--- src/rtl/bus_fabric_pkg.sv ---
// Shared types and helpers for the slave bus fabric.
//   fabric_state_t : sequencing states of the fabric FSM
//   SIZE_LOG2_W    : width of one log2 window-size field
//   decode_hits    : raw (unprioritised) window hit vector for up to 8 slaves
package bus_fabric_pkg;

  typedef enum logic [1:0] {
    IDLE   = 2'd0,
    ACCESS = 2'd1,
    RESP   = 2'd2
  } fabric_state_t;

  localparam int SIZE_LOG2_W = 6;
  localparam int DEC_MAX_SLAVES = 8;
  localparam int DEC_ADDR_W = 64;

  // Arguments are zero-extended to fixed maximum widths so one helper serves
  // every parametrisation. Slave k hits when the address and base agree above
  // the window size bits.
  function automatic logic [DEC_MAX_SLAVES-1:0] decode_hits(
    input logic [DEC_ADDR_W-1:0]                  addr,
    input logic [DEC_MAX_SLAVES*DEC_ADDR_W-1:0]   bases,
    input logic [DEC_MAX_SLAVES*SIZE_LOG2_W-1:0]  sizes
  );
    logic [DEC_MAX_SLAVES-1:0] hits;
    for (int k = 0; k < DEC_MAX_SLAVES; k++) begin
      hits[k] = (addr >> sizes[k*SIZE_LOG2_W +: SIZE_LOG2_W]) ==
                (bases[k*DEC_ADDR_W +: DEC_ADDR_W] >> sizes[k*SIZE_LOG2_W +: SIZE_LOG2_W]);
    end
    return hits;
  endfunction

endpackage

--- src/rtl/bus_addr_decoder.sv ---
// Combinational address decoder for the slave bus fabric.
// Ports:
//   addr_i    : master word address
//   hit_o     : one-hot selected slave (lowest index wins on overlap)
//   hit_any_o : address falls in at least one window
//   offset_o  : address minus the selected slave's base (0 when unmapped)
module bus_addr_decoder
  import bus_fabric_pkg::*;
#(
  parameter int                                  N_SLAVES        = 4,
  parameter int                                  ADDR_W          = 30,
  parameter logic [N_SLAVES*ADDR_W-1:0]          SLAVE_BASE      = '0,
  parameter logic [N_SLAVES*SIZE_LOG2_W-1:0]     SLAVE_SIZE_LOG2 = '0
) (
  input  logic [ADDR_W-1:0]   addr_i,
  output logic [N_SLAVES-1:0] hit_o,
  output logic                hit_any_o,
  output logic [ADDR_W-1:0]   offset_o
);

  logic [DEC_ADDR_W-1:0]                 addr_ext;
  logic [DEC_MAX_SLAVES*DEC_ADDR_W-1:0]  bases_ext;
  logic [DEC_MAX_SLAVES*SIZE_LOG2_W-1:0] sizes_ext;
  logic [DEC_MAX_SLAVES-1:0]             raw_hits;
  logic                                  found;

  always_comb begin
    addr_ext  = DEC_ADDR_W'(addr_i);
    bases_ext = '0;
    sizes_ext = '0;
    for (int k = 0; k < N_SLAVES; k++) begin
      bases_ext[k*DEC_ADDR_W +: DEC_ADDR_W]   = DEC_ADDR_W'(SLAVE_BASE[k*ADDR_W +: ADDR_W]);
      sizes_ext[k*SIZE_LOG2_W +: SIZE_LOG2_W] = SLAVE_SIZE_LOG2[k*SIZE_LOG2_W +: SIZE_LOG2_W];
    end
    raw_hits = decode_hits(addr_ext, bases_ext, sizes_ext);

    // Priority pick: only slots below N_SLAVES are real windows.
    hit_o    = '0;
    offset_o = '0;
    found    = 1'b0;
    for (int k = 0; k < N_SLAVES; k++) begin
      if (raw_hits[k] && !found) begin
        hit_o[k] = 1'b1;
        offset_o = addr_i - SLAVE_BASE[k*ADDR_W +: ADDR_W];
        found    = 1'b1;
      end
    end
    hit_any_o = found;
  end

endmodule

--- src/rtl/slave_bus_fabric.sv ---
// N-slave memory bus fabric: decodes master word addresses onto slave windows,
// issues a one-cycle request strobe, waits for the selected slave's response
// (bounded by TIMEOUT) and returns a one-cycle response to the master. Unmapped
// accesses and timeouts answer with err=1, rdata=0.
// Ports:
//   clk, rst                  : clock, synchronous active-high reset
//   m_req_*/m_addr_i/m_we_i/m_wdata_i/m_mask_byte_i : master request side
//   m_resp_valid_o/m_rdata_o/m_resp_err_o            : master response side
//   s_req_o (one-hot), s_we_o, s_addr_o (window offset), s_wdata_o, s_mask_byte_o
//   s_resp_valid_i, s_rdata_i : per-slave responses, slave 0 in LSBs
// Optional build macro BUS_FABRIC_ERR_CAPTURE_EN adds sticky error capture:
//   err_addr_o, err_kind_o (0=unmapped, 1=timeout), err_clr_i.
//
// state  | meaning
// IDLE   | ready for a request
// ACCESS | request issued, waiting for selected slave or timeout
// RESP   | result captured; response pulse is driven next cycle
module slave_bus_fabric
  import bus_fabric_pkg::*;
#(
  parameter int                              N_SLAVES        = 4,
  parameter int                              ADDR_W          = 30,
  parameter int                              DATA_W          = 32,
  parameter logic [N_SLAVES*ADDR_W-1:0]      SLAVE_BASE      = '0,
  parameter logic [N_SLAVES*SIZE_LOG2_W-1:0] SLAVE_SIZE_LOG2 = '0,
  parameter int                              TIMEOUT         = 255
) (
  input  logic                       clk,
  input  logic                       rst,
  input  logic                       m_req_valid_i,
  output logic                       m_req_ready_o,
  input  logic [ADDR_W-1:0]          m_addr_i,
  input  logic                       m_we_i,
  input  logic [DATA_W-1:0]          m_wdata_i,
  input  logic [DATA_W/8-1:0]        m_mask_byte_i,
  output logic                       m_resp_valid_o,
  output logic [DATA_W-1:0]          m_rdata_o,
  output logic                       m_resp_err_o,
  output logic [N_SLAVES-1:0]        s_req_o,
  output logic                       s_we_o,
  output logic [ADDR_W-1:0]          s_addr_o,
  output logic [DATA_W-1:0]          s_wdata_o,
  output logic [DATA_W/8-1:0]        s_mask_byte_o,
  input  logic [N_SLAVES-1:0]        s_resp_valid_i,
  input  logic [N_SLAVES*DATA_W-1:0] s_rdata_i
`ifdef BUS_FABRIC_ERR_CAPTURE_EN
  ,
  output logic [ADDR_W-1:0]          err_addr_o,
  output logic                       err_kind_o,
  input  logic                       err_clr_i
`endif
);

  localparam int MASK_W = DATA_W / 8;
  localparam int CNT_W  = $clog2(TIMEOUT + 1);
  localparam logic [CNT_W-1:0] TIMEOUT_C = CNT_W'(TIMEOUT);

  fabric_state_t       state_q, state_d;
  logic [N_SLAVES-1:0] sel_q, sel_d;
  logic                we_q, we_d;
  logic [ADDR_W-1:0]   offset_q, offset_d;
  logic [DATA_W-1:0]   wdata_q, wdata_d;
  logic [MASK_W-1:0]   mask_q, mask_d;
  logic [N_SLAVES-1:0] s_req_q, s_req_d;
  logic [CNT_W-1:0]    cnt_q, cnt_d;
  logic [DATA_W-1:0]   cap_data_q, cap_data_d;
  logic                cap_err_q, cap_err_d;
  logic                resp_valid_q, resp_valid_d;
  logic [DATA_W-1:0]   rdata_q, rdata_d;
  logic                err_q, err_d;

  logic [N_SLAVES-1:0] dec_hit;
  logic                dec_hit_any;
  logic [ADDR_W-1:0]   dec_offset;
  logic [DATA_W-1:0]   sel_rdata;
  logic                accept;
  logic                resp_hit;
  logic                timeout_hit;

  bus_addr_decoder #(
    .N_SLAVES        (N_SLAVES),
    .ADDR_W          (ADDR_W),
    .SLAVE_BASE      (SLAVE_BASE),
    .SLAVE_SIZE_LOG2 (SLAVE_SIZE_LOG2)
  ) u_dec (
    .addr_i    (m_addr_i),
    .hit_o     (dec_hit),
    .hit_any_o (dec_hit_any),
    .offset_o  (dec_offset)
  );

  // The response pulse is registered, so ready is also held low during it to
  // keep a new accept from overlapping the previous response.
  assign m_req_ready_o = (state_q == IDLE) && !resp_valid_q;
  assign accept        = m_req_valid_i && m_req_ready_o;
  assign resp_hit      = (state_q == ACCESS) && |(s_resp_valid_i & sel_q);
  assign timeout_hit   = (state_q == ACCESS) && !resp_hit && (cnt_q == TIMEOUT_C);

  always_comb begin
    sel_rdata = '0;
    for (int k = 0; k < N_SLAVES; k++) begin
      if (sel_q[k]) sel_rdata = sel_rdata | s_rdata_i[k*DATA_W +: DATA_W];
    end
  end

  always_comb begin
    state_d      = state_q;
    sel_d        = sel_q;
    we_d         = we_q;
    offset_d     = offset_q;
    wdata_d      = wdata_q;
    mask_d       = mask_q;
    s_req_d      = '0;
    cnt_d        = cnt_q;
    cap_data_d   = cap_data_q;
    cap_err_d    = cap_err_q;
    resp_valid_d = 1'b0;
    rdata_d      = '0;
    err_d        = 1'b0;

    unique case (state_q)
      IDLE: begin
        if (accept) begin
          sel_d    = dec_hit;
          we_d     = m_we_i;
          offset_d = dec_offset;
          wdata_d  = m_wdata_i;
          mask_d   = m_mask_byte_i;
          cnt_d    = '0;
          if (dec_hit_any) begin
            s_req_d = dec_hit;
            state_d = ACCESS;
          end else begin
            cap_data_d = '0;
            cap_err_d  = 1'b1;
            state_d    = RESP;
          end
        end
      end
      ACCESS: begin
        // Saturate rather than wrap; the timeout compare leaves ACCESS anyway.
        if (cnt_q != TIMEOUT_C) cnt_d = cnt_q + 1'b1;
        if (resp_hit) begin
          cap_data_d = sel_rdata;
          cap_err_d  = 1'b0;
          state_d    = RESP;
        end else if (timeout_hit) begin
          cap_data_d = '0;
          cap_err_d  = 1'b1;
          state_d    = RESP;
        end
      end
      RESP: begin
        resp_valid_d = 1'b1;
        rdata_d      = cap_data_q;
        err_d        = cap_err_q;
        cnt_d        = '0;
        state_d      = IDLE;
      end
      default: state_d = IDLE;
    endcase
  end

  always_ff @(posedge clk) begin
    if (rst) begin
      state_q      <= IDLE;
      sel_q        <= '0;
      we_q         <= 1'b0;
      offset_q     <= '0;
      wdata_q      <= '0;
      mask_q       <= '0;
      s_req_q      <= '0;
      cnt_q        <= '0;
      cap_data_q   <= '0;
      cap_err_q    <= 1'b0;
      resp_valid_q <= 1'b0;
      rdata_q      <= '0;
      err_q        <= 1'b0;
    end else begin
      state_q      <= state_d;
      sel_q        <= sel_d;
      we_q         <= we_d;
      offset_q     <= offset_d;
      wdata_q      <= wdata_d;
      mask_q       <= mask_d;
      s_req_q      <= s_req_d;
      cnt_q        <= cnt_d;
      cap_data_q   <= cap_data_d;
      cap_err_q    <= cap_err_d;
      resp_valid_q <= resp_valid_d;
      rdata_q      <= rdata_d;
      err_q        <= err_d;
    end
  end

  assign m_resp_valid_o = resp_valid_q;
  assign m_rdata_o      = rdata_q;
  assign m_resp_err_o   = err_q;
  assign s_req_o        = s_req_q;
  assign s_we_o         = we_q;
  assign s_addr_o       = offset_q;
  assign s_wdata_o      = wdata_q;
  assign s_mask_byte_o  = mask_q;

`ifdef BUS_FABRIC_ERR_CAPTURE_EN
  logic [ADDR_W-1:0] addr_q, addr_d;
  logic [ADDR_W-1:0] err_addr_q, err_addr_d;
  logic              err_kind_q, err_kind_d;
  logic              err_held_q, err_held_d;
  logic              unmapped_evt;

  assign unmapped_evt = (state_q == IDLE) && accept && !dec_hit_any;

  always_comb begin
    addr_d     = accept ? m_addr_i : addr_q;
    err_addr_d = err_addr_q;
    err_kind_d = err_kind_q;
    err_held_d = err_held_q;
    if (err_clr_i) begin
      err_addr_d = '0;
      err_kind_d = 1'b0;
      err_held_d = 1'b0;
    end
    // A clear in the same cycle as a new error still lets the error in.
    if ((unmapped_evt || timeout_hit) && (!err_held_q || err_clr_i)) begin
      err_addr_d = unmapped_evt ? m_addr_i : addr_q;
      err_kind_d = timeout_hit;
      err_held_d = 1'b1;
    end
  end

  always_ff @(posedge clk) begin
    if (rst) begin
      addr_q     <= '0;
      err_addr_q <= '0;
      err_kind_q <= 1'b0;
      err_held_q <= 1'b0;
    end else begin
      addr_q     <= addr_d;
      err_addr_q <= err_addr_d;
      err_kind_q <= err_kind_d;
      err_held_q <= err_held_d;
    end
  end

  assign err_addr_o = err_addr_q;
  assign err_kind_o = err_kind_q;
`endif

endmodule

--- config.mk ---
export PLATFORM = ihp-sg13g2
export DESIGN_NAME = slave_bus_fabric
export DESIGN_NICKNAME = d
export VERILOG_FILES = /design/src/rtl/bus_fabric_pkg.sv /design/src/rtl/bus_addr_decoder.sv /design/src/rtl/slave_bus_fabric.sv
export SDC_FILE = /design/constraint.sdc
export NUM_CORES = 1
export LEC_CHECK = 0
export BUFFER_PORTS_ARGS = -buffer_cell sg13g2_buf_4
export CAP_MARGIN = 20
export CORE_MARGIN = 20
export CORE_UTILIZATION = 42
export CTS_CLUSTER_DIAMETER = 120
export DETAILED_ROUTE_END_ITERATION = 7
export PLACE_DENSITY_LB_ADDON = 0.05
export SYNTH_ARGS = -nofsm -noshare
export SYNTH_HDL_FRONTEND = slang
export SYNTH_SLANG_ARGS = --single-unit
--- constraint.sdc ---
create_clock -name clk -period 1.23 [get_ports clk]
set_clock_uncertainty 0.15 [all_clocks]
set_input_delay 0.1845 -clock clk [delete_from_list [all_inputs] [get_ports clk]]
set_output_delay 0.1845 -clock clk [all_outputs]
set_load 0.01 [all_outputs]
; ---- Yosys cells after proc, flatten, opt, wreduce, memory -nomap -nowiden
; Index checks and enable logic that the tools add are counted.
[totals]
ram_bits = 0
input_bits = 202
ff_bits = 152
n_memories = 0
latch_bits = 0
mem_bits_ro = 0
wordCells = 88
[op_classes]
div = 0
shifts = 0
eq_ne = 8
addsub = 1
reduce_logical = 24
mul = 0
n_mux = 34
magnitude_cmp = 0
n_bitwise = 8
[ops]
columns = cell, n
row1 = $mux W32, 8
row2 = $mux W30, 4
row3 = $or A32 B32 Y32, 3
row4 = $logic_not A64 Y1, 1
row5 = $pmux W32 S2, 1
row6 = $pmux W8 S3, 1
row7 = $mux W8, 2
row8 = $mux W1, 12
row9 = $add A8 B1 Y8 const B, 1
row10 = $eq A8 B8 Y1 const B, 1
row11 = $logic_and A1 B1 Y1, 8
row12 = $mux W2, 4
row13 = $ne A8 B8 Y1 const B, 1
row14 = $reduce_or A4 Y1, 2
row15 = $logic_not A1 Y1, 5
row16 = $and A4 B4 Y4, 1
row17 = $ne A2 B2 Y1 const B, 2
row18 = $not A1 Y1, 4
row19 = $pmux W2 S2, 1
row20 = $reduce_and A2 Y1, 2
row21 = $reduce_and A4 Y1, 1
row22 = $ne A3 B3 Y1 const B, 1
row23 = $reduce_and A3 Y1, 1
row24 = $reduce_bool A3 Y1, 1
row25 = other kinds (7), 7

; ---- Longest topological paths before layout
; Gate-level depths: netlist of the first run.
[depth]
ltp_word = 14
depth_mapped = 8

; ---- Hierarchy
; From an unflattened synthesis of the first run, not the netlist that was laid out.
[unflattened]
hier_cells = 853
area_unflattened_um2 = 14080.8
[modules_own_cells]
columns = mod, area_per_inst_um2, n_inst, cells_per_inst
row1 = slave_bus_fabric, 13638.1, 1, 807
row2 = bus_addr_decoder, 442.7, 1, 46

; ---- Least setup slack after synthesis of the first run
; OpenSTA, ideal clock, no wires.
[synth_timing]
kind = flip-flop to flip-flop
start = register cnt_q[3]
end = register cap_data_q[10]
stages_incl_launch_ff = 9
slack_ns = -0.047
t_required_ns = 0.959
arrival_ns = 1.006
path_buffers = 4
cell_sequence = dfrbpq_1 -> buf_8 -> and4_1 -> a22oi_1 -> buf_4 -> a221oi_1 -> buf_8 -> buf_16 -> o21ai_1
[synth_between]
elab_chain_len = 4
[synth_rtl]
columns = item, line
row1 = "start, declared", slave_bus_fabric.sv:65  ; logic [CNT_W-1:0] cnt_q, cnt_d;
row2 = "start signal, assigned", slave_bus_fabric.sv:187  ; cnt_q <= cnt_d;
row3 = $eq A8 B8 Y1, slave_bus_fabric.sv:97  ; assign timeout_hit = (state_q == ACCESS) && !resp_hit && (cnt_q == TIMEOUT_C);
row4 = $logic_and A1 B1 Y1, slave_bus_fabric.sv:97
row5 = $ne A3 B3 Y1 (no line), -
row6 = $reduce_and A4 Y1 (no line), -
row7 = "end signal, assigned", slave_bus_fabric.sv:188  ; cap_data_q <= cap_data_d;
row8 = "end, declared", slave_bus_fabric.sv:66  ; logic [DATA_W-1:0] cap_data_q, cap_data_d;
; Every way passes these cells.
; A chain may end at the register's enable or synchronous reset.

; ---- Worst setup path in the final report of the first run
[layout_timing]
start = register cnt_q[7]
end = register cap_data_q[30]
; Same word-level chain as after synthesis.

==> results_dict.tcl, run 1 <==
set metrics [dict create \
    final_util 0.725 \
    worstPathArrival_ns 1.32 \
    ant_nets 0 \
    synth_cell_types 33 \
    die-area_um2 37100 \
    synth_ff_type "dfrbpq_1" \
    area_growth_pct 66.2 \
    num_vias 4853 \
    dieHeight_um 193 \
    wirelength_um 23700 \
    p_leak_nw 546 \
    cp_max_fo 7 \
    relSlewSlack 0.914 \
    overflow 0 \
    endpoint_kind "register" \
    antenna_cells 0 \
    slowest_delay_ns 0.18 \
    peakVddDrop_uv 11000 \
    hold_path_class "input pin to register" \
    first_iter_violations 190 \
    yosys_register_bits 116 \
    initial_utilization 0.436 \
    antenna_found_initial 0 \
    grtUsageTotal 0.0869 \
    grt_pass1_wl_um 36500 \
    status "complete, but fails checks" \
    rows 39 \
    setup_viol 7 \
    path_cells "and4_1, a22oi_1, a221oi_1, buf_4, buf_8, o21ai_1" \
    vias_per_cell 4.74 \
    dp_worst_setup_slack_ns -0.156 \
    crit_path_start_kind "register" \
    drv_slew 0 \
    cts.sinks 116 \
    tightest_slew_ns 0.216 \
    grt_max_degree 17 \
    drive_gt1_frac 0.269 \
    crit_type "register to register" \
    hold_viol 0 \
    htreeDepth 5 \
    layout_setup_ws_ns -0.00921 \
    max_freq_ghz 0.807 \
    coreArea_um2 22400 \
    firstDrtPassIters 4 \
    violations "fanout limit, setup timing" \
    fanout_violations 1 \
    postSynthAreaPerCell_um2 17.4 \
    mostFrequentLayoutCells "buf_4, tiehi, dfrbpq_1" \
    rsz0062_at_grt "yes" \
    routed-wl-metal4_um 330 \
    cts_buffers 49 \
    wl_per_cell_um 23.1 \
    port_buffers 175 \
    cts-root-buf "buf_8" \
    tns_ns -0.0281 \
    post-route-period-util 1.01 \
    io_pins 308 \
    syn_inst 562 \
    syn_area_um2 9780 \
    max_cap_violations 0 \
    gp_congestion 0.642 \
    die_x_um 193 \
    fin_nets 1215 \
    clock_latency_ns 0.36 \
    cp_slowest_cell "dfrbpq_1" \
    fin_crit_ns 1.24 \
    well_tap_count 0 \
    grt_pass1_vias 5290 \
    power_per_cell_area_nw_per_um2 695 \
    critPathRequiredTime_ns 1.31 \
    hpwl_um 18500 \
    dr_wl_metal3_um 10700 \
    clkSlewWorstSetupHoldPaths_ns 0.02 \
    drc 0 \
    final_common_cell "buf_4" \
    synth-warning-count 1 \
    wl_metal2_um 12700 \
    cts_buffer_depth 3 \
    cts_tree "done" \
    ys_seq_area_frac 0.581 \
]
-- where the power goes --
| part | internal, mW | switching [mW] |
|---|---|---|
| combinational | 0.440 | 0.308 |
| clock | 3.87 | 1.44 |
| sequential | 5.21 | 0.0309 |
| total | 9.52 | 1.78 |
-- area by class of cell --
cell class | count | area, µm²
clock buffer | 49 | 1500
clock inverter | 12 | 65.3
fill | 974 | 6170
inverter | 4 | 21.8
multi-input combinational | 363 | 3300
sequential | 116 | 5680
tie | 149 | 1080
timing repair buffer | 330 | 4600
-- worst paths after layout --
check                             start  slack [ns]                     endpoint  cells past startpoint
max               cnt_q[7]$_SDFFE_PP0P_      -0.009  cap_data_q[30]$_SDFFE_PP0P_                      6
min                   s_resp_valid_i[0]        0.02       cap_err_q$_SDFFE_PP0P_                      4
max reg2reg       cnt_q[7]$_SDFFE_PP0P_      -0.009  cap_data_q[30]$_SDFFE_PP0P_                      6
min reg2reg  cap_data_q[0]$_SDFFE_PP0P_        0.11      m_rdata_o[0]$_SDFF_PP0_                      1
-- cell usage after synthesis, drive strengths merged (3+ instances only) --
master	instances	area [µm²]
and4	5	72.6
o21ai	77	699
nor2b	34	312
a221oi	3	43.5
nand4	6	65.3
nand2	113	820
nand2b	4	36.3
dfrbpq	116	5680
nor3	4	43.5
nor2	6	43.5
a21oi	49	445
and2	37	336
nand3	6	54.4
buf	77	795
nor4	8	163
inv	4	21.8
-- critical path, delay by kind of cell (launching register included) --
| family | cells | cell delay, ns |
|---|---|---|
| and+or+nand+nor | 1 | 0.17 |
| DFF | 1 | 0.18 |
| AOI/OAI and AO/OA | 3 | 0.33 |
| buffers and inverters | 2 | 0.28 |
-- per-stage QoR --
step           std cells  cell area [µm²]  hold WS [ns]  power (mW)
2_1_floorplan        709            10800         0.102        5.53
3_3_place_gp         888            13400         0.107        5.85
3_5_place_dp         888            13400         0.108        5.86
4_1_cts             1020            16200       0.00601        11.4
5_1_grt             1023            16300        0.0132        11.7
6_report            1023            16300        0.0183        11.3
-- routing by layer --
layer,track usage,part of all wire
Metal2,0.220,0.54
Metal3,0.137,0.45
Metal4,0,0.014
Metal5,0,0
-- cell families (layout without fill, tap and decap cells) --
| family | after synthesis | after routing | synth area share |
|---|---|---|---|
| compound gates | 133 | 133 | 0.126 |
| flops | 116 | 116 | 0.581 |
| buf+inv | 81 | 395 | 0.0835 |
| simple gates | 229 | 229 | 0.206 |
| mux | 1 | 1 | 0.00185 |
| other cells | 2 | 149 | 0.00148 |
-- sequential cells by signal, summed over array words and instances, names as in the netlist --
signal and count:
s_we_o 1, m_resp_valid_o 1, s_wdata_o 32, cap_err_q 1
state_q 2, s_req_o 1, sel_q 1, s_mask_byte_o 4
cap_data_q 32, m_rdata_o 32, cnt_q 8, m_resp_err_o 1
-- repair_timing --
action	4_1_cts	5_1_grt
endpoints found under the setup margin	27	45
hold endpoints to repair	72	0
hold buffers	71	0
pin swaps	7	8
setup buffers	0	3
gates resized for setup	6	13
Power figures use the tool's default switching activity.
==> run 2: changes to the inputs <==
- REMOVE_ABC_BUFFERS: default -> 1
==> run 2 against run 1 <==
The run still ends with fanout limit, setup timing unresolved; hold slack gained 0.0081 ns; clock power grew 1%; register-to-register slack lost 0.07 ns; setup slack lost 0.070 ns; critical endpoint is now cnt_q[3]$_SDFFE_PP0P_.
==> results_dict.tcl, run 2 (synthesized netlist as in run 1, its figures left out) <==
set metrics [dict create \
    power_frac_comb 0.068 \
    drive_gt1_frac 0.267 \
    routed-wl-metal4_um 680 \
    p_leak_nw 540 \
    wl_metal2_um 14900 \
    drv_slew 0 \
    layout_setup_ws_ns -0.0790 \
    fillers 971 \
    io_pins 308 \
    final_common_cell "buf_4" \
    r2r_cells 6 \
    peakVddDrop_uv 14000 \
    worstPathArrival_ns 1.40 \
    p_switching_mw 1.85 \
    port_buffers 175 \
    dieHeight_um 193 \
    htreeDepth 5 \
    ant_nets 0 \
    critPathRequiredTime_ns 1.32 \
    hold-worst-slack_ns 0.0263 \
    first_iter_violations 249 \
    rsz0062_at_grt "yes" \
    max_cap_violations 0 \
    seqCellArea_um2 5690 \
    slowest_delay_ns 0.22 \
    cts_buffers 49 \
    mostFrequentLayoutCells "buf_4, tiehi, dfrbpq_1" \
    setup_viol 20 \
    drc 0 \
    wl_per_cell_um 24.7 \
    power_per_cell_area_nw_per_um2 697 \
    area_growth_pct 66.9 \
    grt_max_degree 17 \
    die_x_um 193 \
    firstDrtPassIters 4 \
    grtUsageTotal 0.0937 \
    final_util 0.728 \
    overflow 0 \
    cts_tree "done" \
    multi_input_area_um2 3280 \
    placed_area_um2 13400 \
    antenna_cells 0 \
    fin_nets 1229 \
    initial_utilization 0.436 \
    cts_buffer_depth 3 \
    fin_crit_ns 1.31 \
    endpoint_kind "register" \
    power_mw 11.4 \
    tightest_slew_ns 0.266 \
    coreArea_um2 22400 \
    max_freq_ghz 0.764 \
    post-route-period-util 1.06 \
    clkSlewWorstSetupHoldPaths_ns 0.02 \
    num_vias 5029 \
    hold_path_class "input pin to register" \
    crit_path_start_kind "register" \
    fanout_violations 1 \
    relSlewSlack 0.894 \
    crit_type "register to register" \
    antenna_found_initial 0 \
    stdcell_area_um2 16300 \
    hold_viol 0 \
    p_int_mw 9.53 \
    status "complete, but fails checks" \
    die-area_um2 37100 \
    path_common_cell "buf_1" \
    clock_latency_ns 0.36 \
    switching_share 0.162 \
    whs_path_depth 5 \
    grt_pass1_vias 5437 \
    rows 39 \
    cp_max_fo 6 \
    cts-root-buf "buf_8" \
    dr_wl_metal3_um 9980 \
    well_tap_count 0 \
    vias_per_cell 4.85 \
    cts.sinks 116 \
    path_cells "buf_1, nor2b_1, o21ai_1, buf_1, a21oi_1, mux2_1" \
    gp_congestion 0.649 \
    cp_slowest_cell "nor2b_1" \
    seqPwrFrac 0.460 \
    wirelength_um 25600 \
    grt_pass1_wl_um 38800 \
    clock_power_share 0.472 \
    hpwl_um 19000 \
    violations "fanout limit, setup timing" \
]
run 2: changes by cell type in the layout (fill, tap and decap cells not counted), sizes merged:
cell and delta:
buf +14
run 2: stage by stage:
stage	setup TNS, ns	cells	worst slack, ns
global route	-3.81	1037	-0.130
detailed placement	-4.66	898	-0.165
global placement	-3.95	898	-0.139
floorplan	-55.53	632	-1.43
finish	-0.263	1037	-0.0790
CTS	-0.597	1032	-0.0387
run 2: critical path: cells and delay by family (launching register included):
family / cells / cell delay [ns]
compound gates: 2 / 0.24
simple gates: 1 / 0.22
flops: 1 / 0.20
buf+inv: 2 / 0.20
mux: 1 / 0.18
run 2: layout make-up:
type / count / share of cell area
Inverter: 4 / 0.00133
Tie cell: 149 / 0.0663
Sequential cell: 116 / 0.348
Multi-Input combinational cell: 363 / 0.201
Clock inverter: 12 / 0.00400
Timing Repair Buffer: 344 / 0.287
Clock buffer: 49 / 0.0922
run 2: worst paths after layout:
path                          startpoint                       end  slack [ns]
max              state_q[1]$_SDFFE_PP0P_     cnt_q[3]$_SDFFE_PP0P_       -0.08
min                         m_addr_i[11]     sel_q[0]$_SDFFE_PP0P_        0.03
max reg2reg      state_q[1]$_SDFFE_PP0P_     cnt_q[3]$_SDFFE_PP0P_       -0.08
min reg2reg  cap_data_q[11]$_SDFFE_PP0P_  m_rdata_o[11]$_SDFF_PP0_        0.11
run 2: layer usage:
| metal | vias up | GRT usage | part of all wire |
|---|---|---|---|
| Metal1 | 2729 | - | - |
| Metal2 | 2210 | 0.254 | 0.58 |
| Metal3 | 90 | 0.130 | 0.39 |
| Metal4 | 0 | 0.00545 | 0.027 |
| Metal5 | - | 0 | 0 |
run 2: power by group through the flow:
stage | combinational (mW) | sequential, mW | clock [mW]
after CTS | 0.750 | 5.23 | 5.41
after global routing | 0.843 | 5.24 | 5.63
after floorplan | 0.161 | 5.28 | 0
after detailed placement | 0.588 | 5.27 | 0
final | 0.778 | 5.24 | 5.37
after global placement | 0.580 | 5.27 | 0
run 2: what timing repair did:
action | 4_1_cts | 5_1_grt
hold buffers | 71 | 0
pin swaps | 26 | 7
hold endpoints to repair | 72 | 0
setup buffers | 2 | 6
resized for setup | 11 | 13
endpoints found under the setup margin | 33 | 41
==> run 3: changes to the inputs <==
- CORE_UTILIZATION: 42 -> 45
- clock period: 1.23 -> 1.5 ns (I/O delays scaled with it)
==> run 3 against run 2 <==
The run ends with fanout limit unresolved; routed wire length is 3.3% lower; power down 18%; hold slack got worse by 0.0069 ns; flip-flop and latch count stayed put; largest cell class unchanged; largest power group unchanged.
==> results_dict.tcl, run 3 (synthesized netlist as in run 1, its figures left out) <==
set metrics [dict create \
    switching_share 0.162 \
    post-route-period-util 0.971 \
    cp_slowest_cell "dlygate4sd3_1" \
    setup_viol 0 \
    io_pins 308 \
    port_buffers 175 \
    clock_latency_ns 0.36 \
    overflow 0 \
    tightest_slew_ns 0.280 \
    dp_worst_setup_slack_ns 0.0631 \
    grt_pass1_vias 5370 \
    drv_slew 0 \
    area_growth_pct 63.0 \
    p_switching_mw 1.50 \
    power_frac_comb 0.065 \
    layout_setup_ws_ns 0.0438 \
    fanout_violations 1 \
    path_common_cell "dlygate4sd3_1" \
    cp_max_fo 3 \
    die-area_um2 35100 \
    rows 38 \
    mostFrequentLayoutCells "buf_4, dfrbpq_1, tiehi" \
    cts-root-buf "buf_8" \
    max_freq_ghz 0.687 \
    wl_per_cell_um 24.4 \
    cts_tree "done" \
    clock_power_share 0.473 \
    coreArea_um2 21100 \
    wirelength_um 24800 \
    drive_gt1_frac 0.241 \
    grtUsageTotal 0.0941 \
    peakVddDrop_uv 13600 \
    relSlewSlack 0.888 \
    cts.sinks 116 \
    clkSlewWorstSetupHoldPaths_ns 0.02 \
    hpwl_um 18300 \
    max_cap_violations 0 \
    critPathRequiredTime_ns 1.56 \
    grt_use_metal3 0.141 \
    ant_nets 0 \
    status "complete, but fails checks" \
    tns_ns 0 \
    grt_pass1_wl_um 37900 \
    grt.busiest_layer "Metal2" \
    stdcell_area_um2 15900 \
    cts_buffers 49 \
    die_x_um 187 \
    firstDrtPassIters 4 \
    p_int_mw 7.79 \
    seqPwrFrac 0.462 \
    gp_congestion 0.626 \
    first_iter_violations 285 \
    cts_buffer_depth 3 \
    worstPathArrival_ns 1.52 \
    endpoint_kind "register" \
    hold_viol 0 \
    rsz0062_at_grt "no" \
    drc 0 \
    grt_use_metal2 0.247 \
    path_cells "dlygate4sd3_1, buf_4, nor4_2, nand4_1, dlygate4sd3_1, nor4_1" \
    hold_path_class "input pin to register" \
    grt_max_degree 17 \
    power_per_cell_area_nw_per_um2 582 \
    initial_utilization 0.464 \
    antenna_found_initial 0 \
    num_vias 5079 \
    violations "fanout limit" \
    antenna_cells 0 \
    fillers 849 \
    placed_area_um2 13200 \
    htreeDepth 5 \
    fin_crit_ns 1.46 \
    crit_path_start_kind "input pin" \
    final_common_cell "buf_4" \
    crit_type "input pin to register" \
    vias_per_cell 5.00 \
    slowest_delay_ns 0.44 \
    well_tap_count 0 \
    p_leak_nw 480 \
    metal4_usage 0.00164 \
    dieHeight_um 187 \
    fin_nets 1207 \
]
## run 3: what timing repair did
item,4_1_cts,5_1_grt
hold endpoints to repair,70,0
hold buffers,73,0
gates resized for setup,0,2
endpoints found under the setup margin,0,16
setup buffers,0,4
## run 3: worst paths after layout
path / from / to / slack, ns / cells past startpoint
min reg2reg: cap_data_q[11]$_SDFFE_PP0P_ / m_rdata_o[11]$_SDFF_PP0_ / 0.11 / 1
max reg2reg: cnt_q[7]$_SDFFE_PP0P_ / cap_data_q[1]$_SDFFE_PP0P_ / 0.08 / 7
min: m_req_valid_i / state_q[1]$_SDFFE_PP0P_ / 0.02 / 4
max: m_addr_i[11] / s_req_o[0]$_SDFF_PP0_ / 0.04 / 6
## run 3: per-layer routing
layer | vias to the layer above | wire [µm] | part of all wire
Metal4 | 2 | 567 | 0.023
Metal2 | 2312 | 13900 | 0.56
Metal1 | 2678 | - | -
Metal3 | 87 | 10300 | 0.42
Metal5 | - | 13 | 0.00053
## run 3: cell type report
cell class,count,area (µm²),area share
inverter,4,21.8,0.00137
multi-input combinational,363,3270,0.205
clock buffer,49,1500,0.0943
timing repair buffer,322,4330,0.271
sequential,116,5680,0.356
clock inverter,12,65.3,0.00410
tie,149,1080,0.0678
## run 3: through the flow
| stage | power (mW) | cells | util | hold WS (ns) |
|---|---|---|---|---|
| global placement | 4.78 | 877 | 0.623 | 0.107 |
| finish | 9.29 | 1015 | 0.756 | 0.0194 |
| floorplan | 4.46 | 632 | - | 0.102 |
| CTS | 9.32 | 1011 | 0.754 | 0.00894 |
| detailed placement | 4.79 | 877 | 0.623 | 0.110 |
| global route | 9.55 | 1015 | 0.756 | 0.0201 |
## run 3: critical path, delay by kind of cell
kind	cells	cell delay, ns
AND/OR/NAND/NOR	3	0.41
buffers and inverters	3	0.88
## run 3: power groups by stage
stage          sequential [mW]  combinational (mW)  clock (mW)
2_1_floorplan             4.33               0.132           0
3_3_place_gp              4.32               0.456           0
3_5_place_dp              4.32               0.463           0
4_1_cts                   4.29               0.589        4.44
5_1_grt                   4.29               0.657        4.60
6_report                  4.29               0.603        4.39
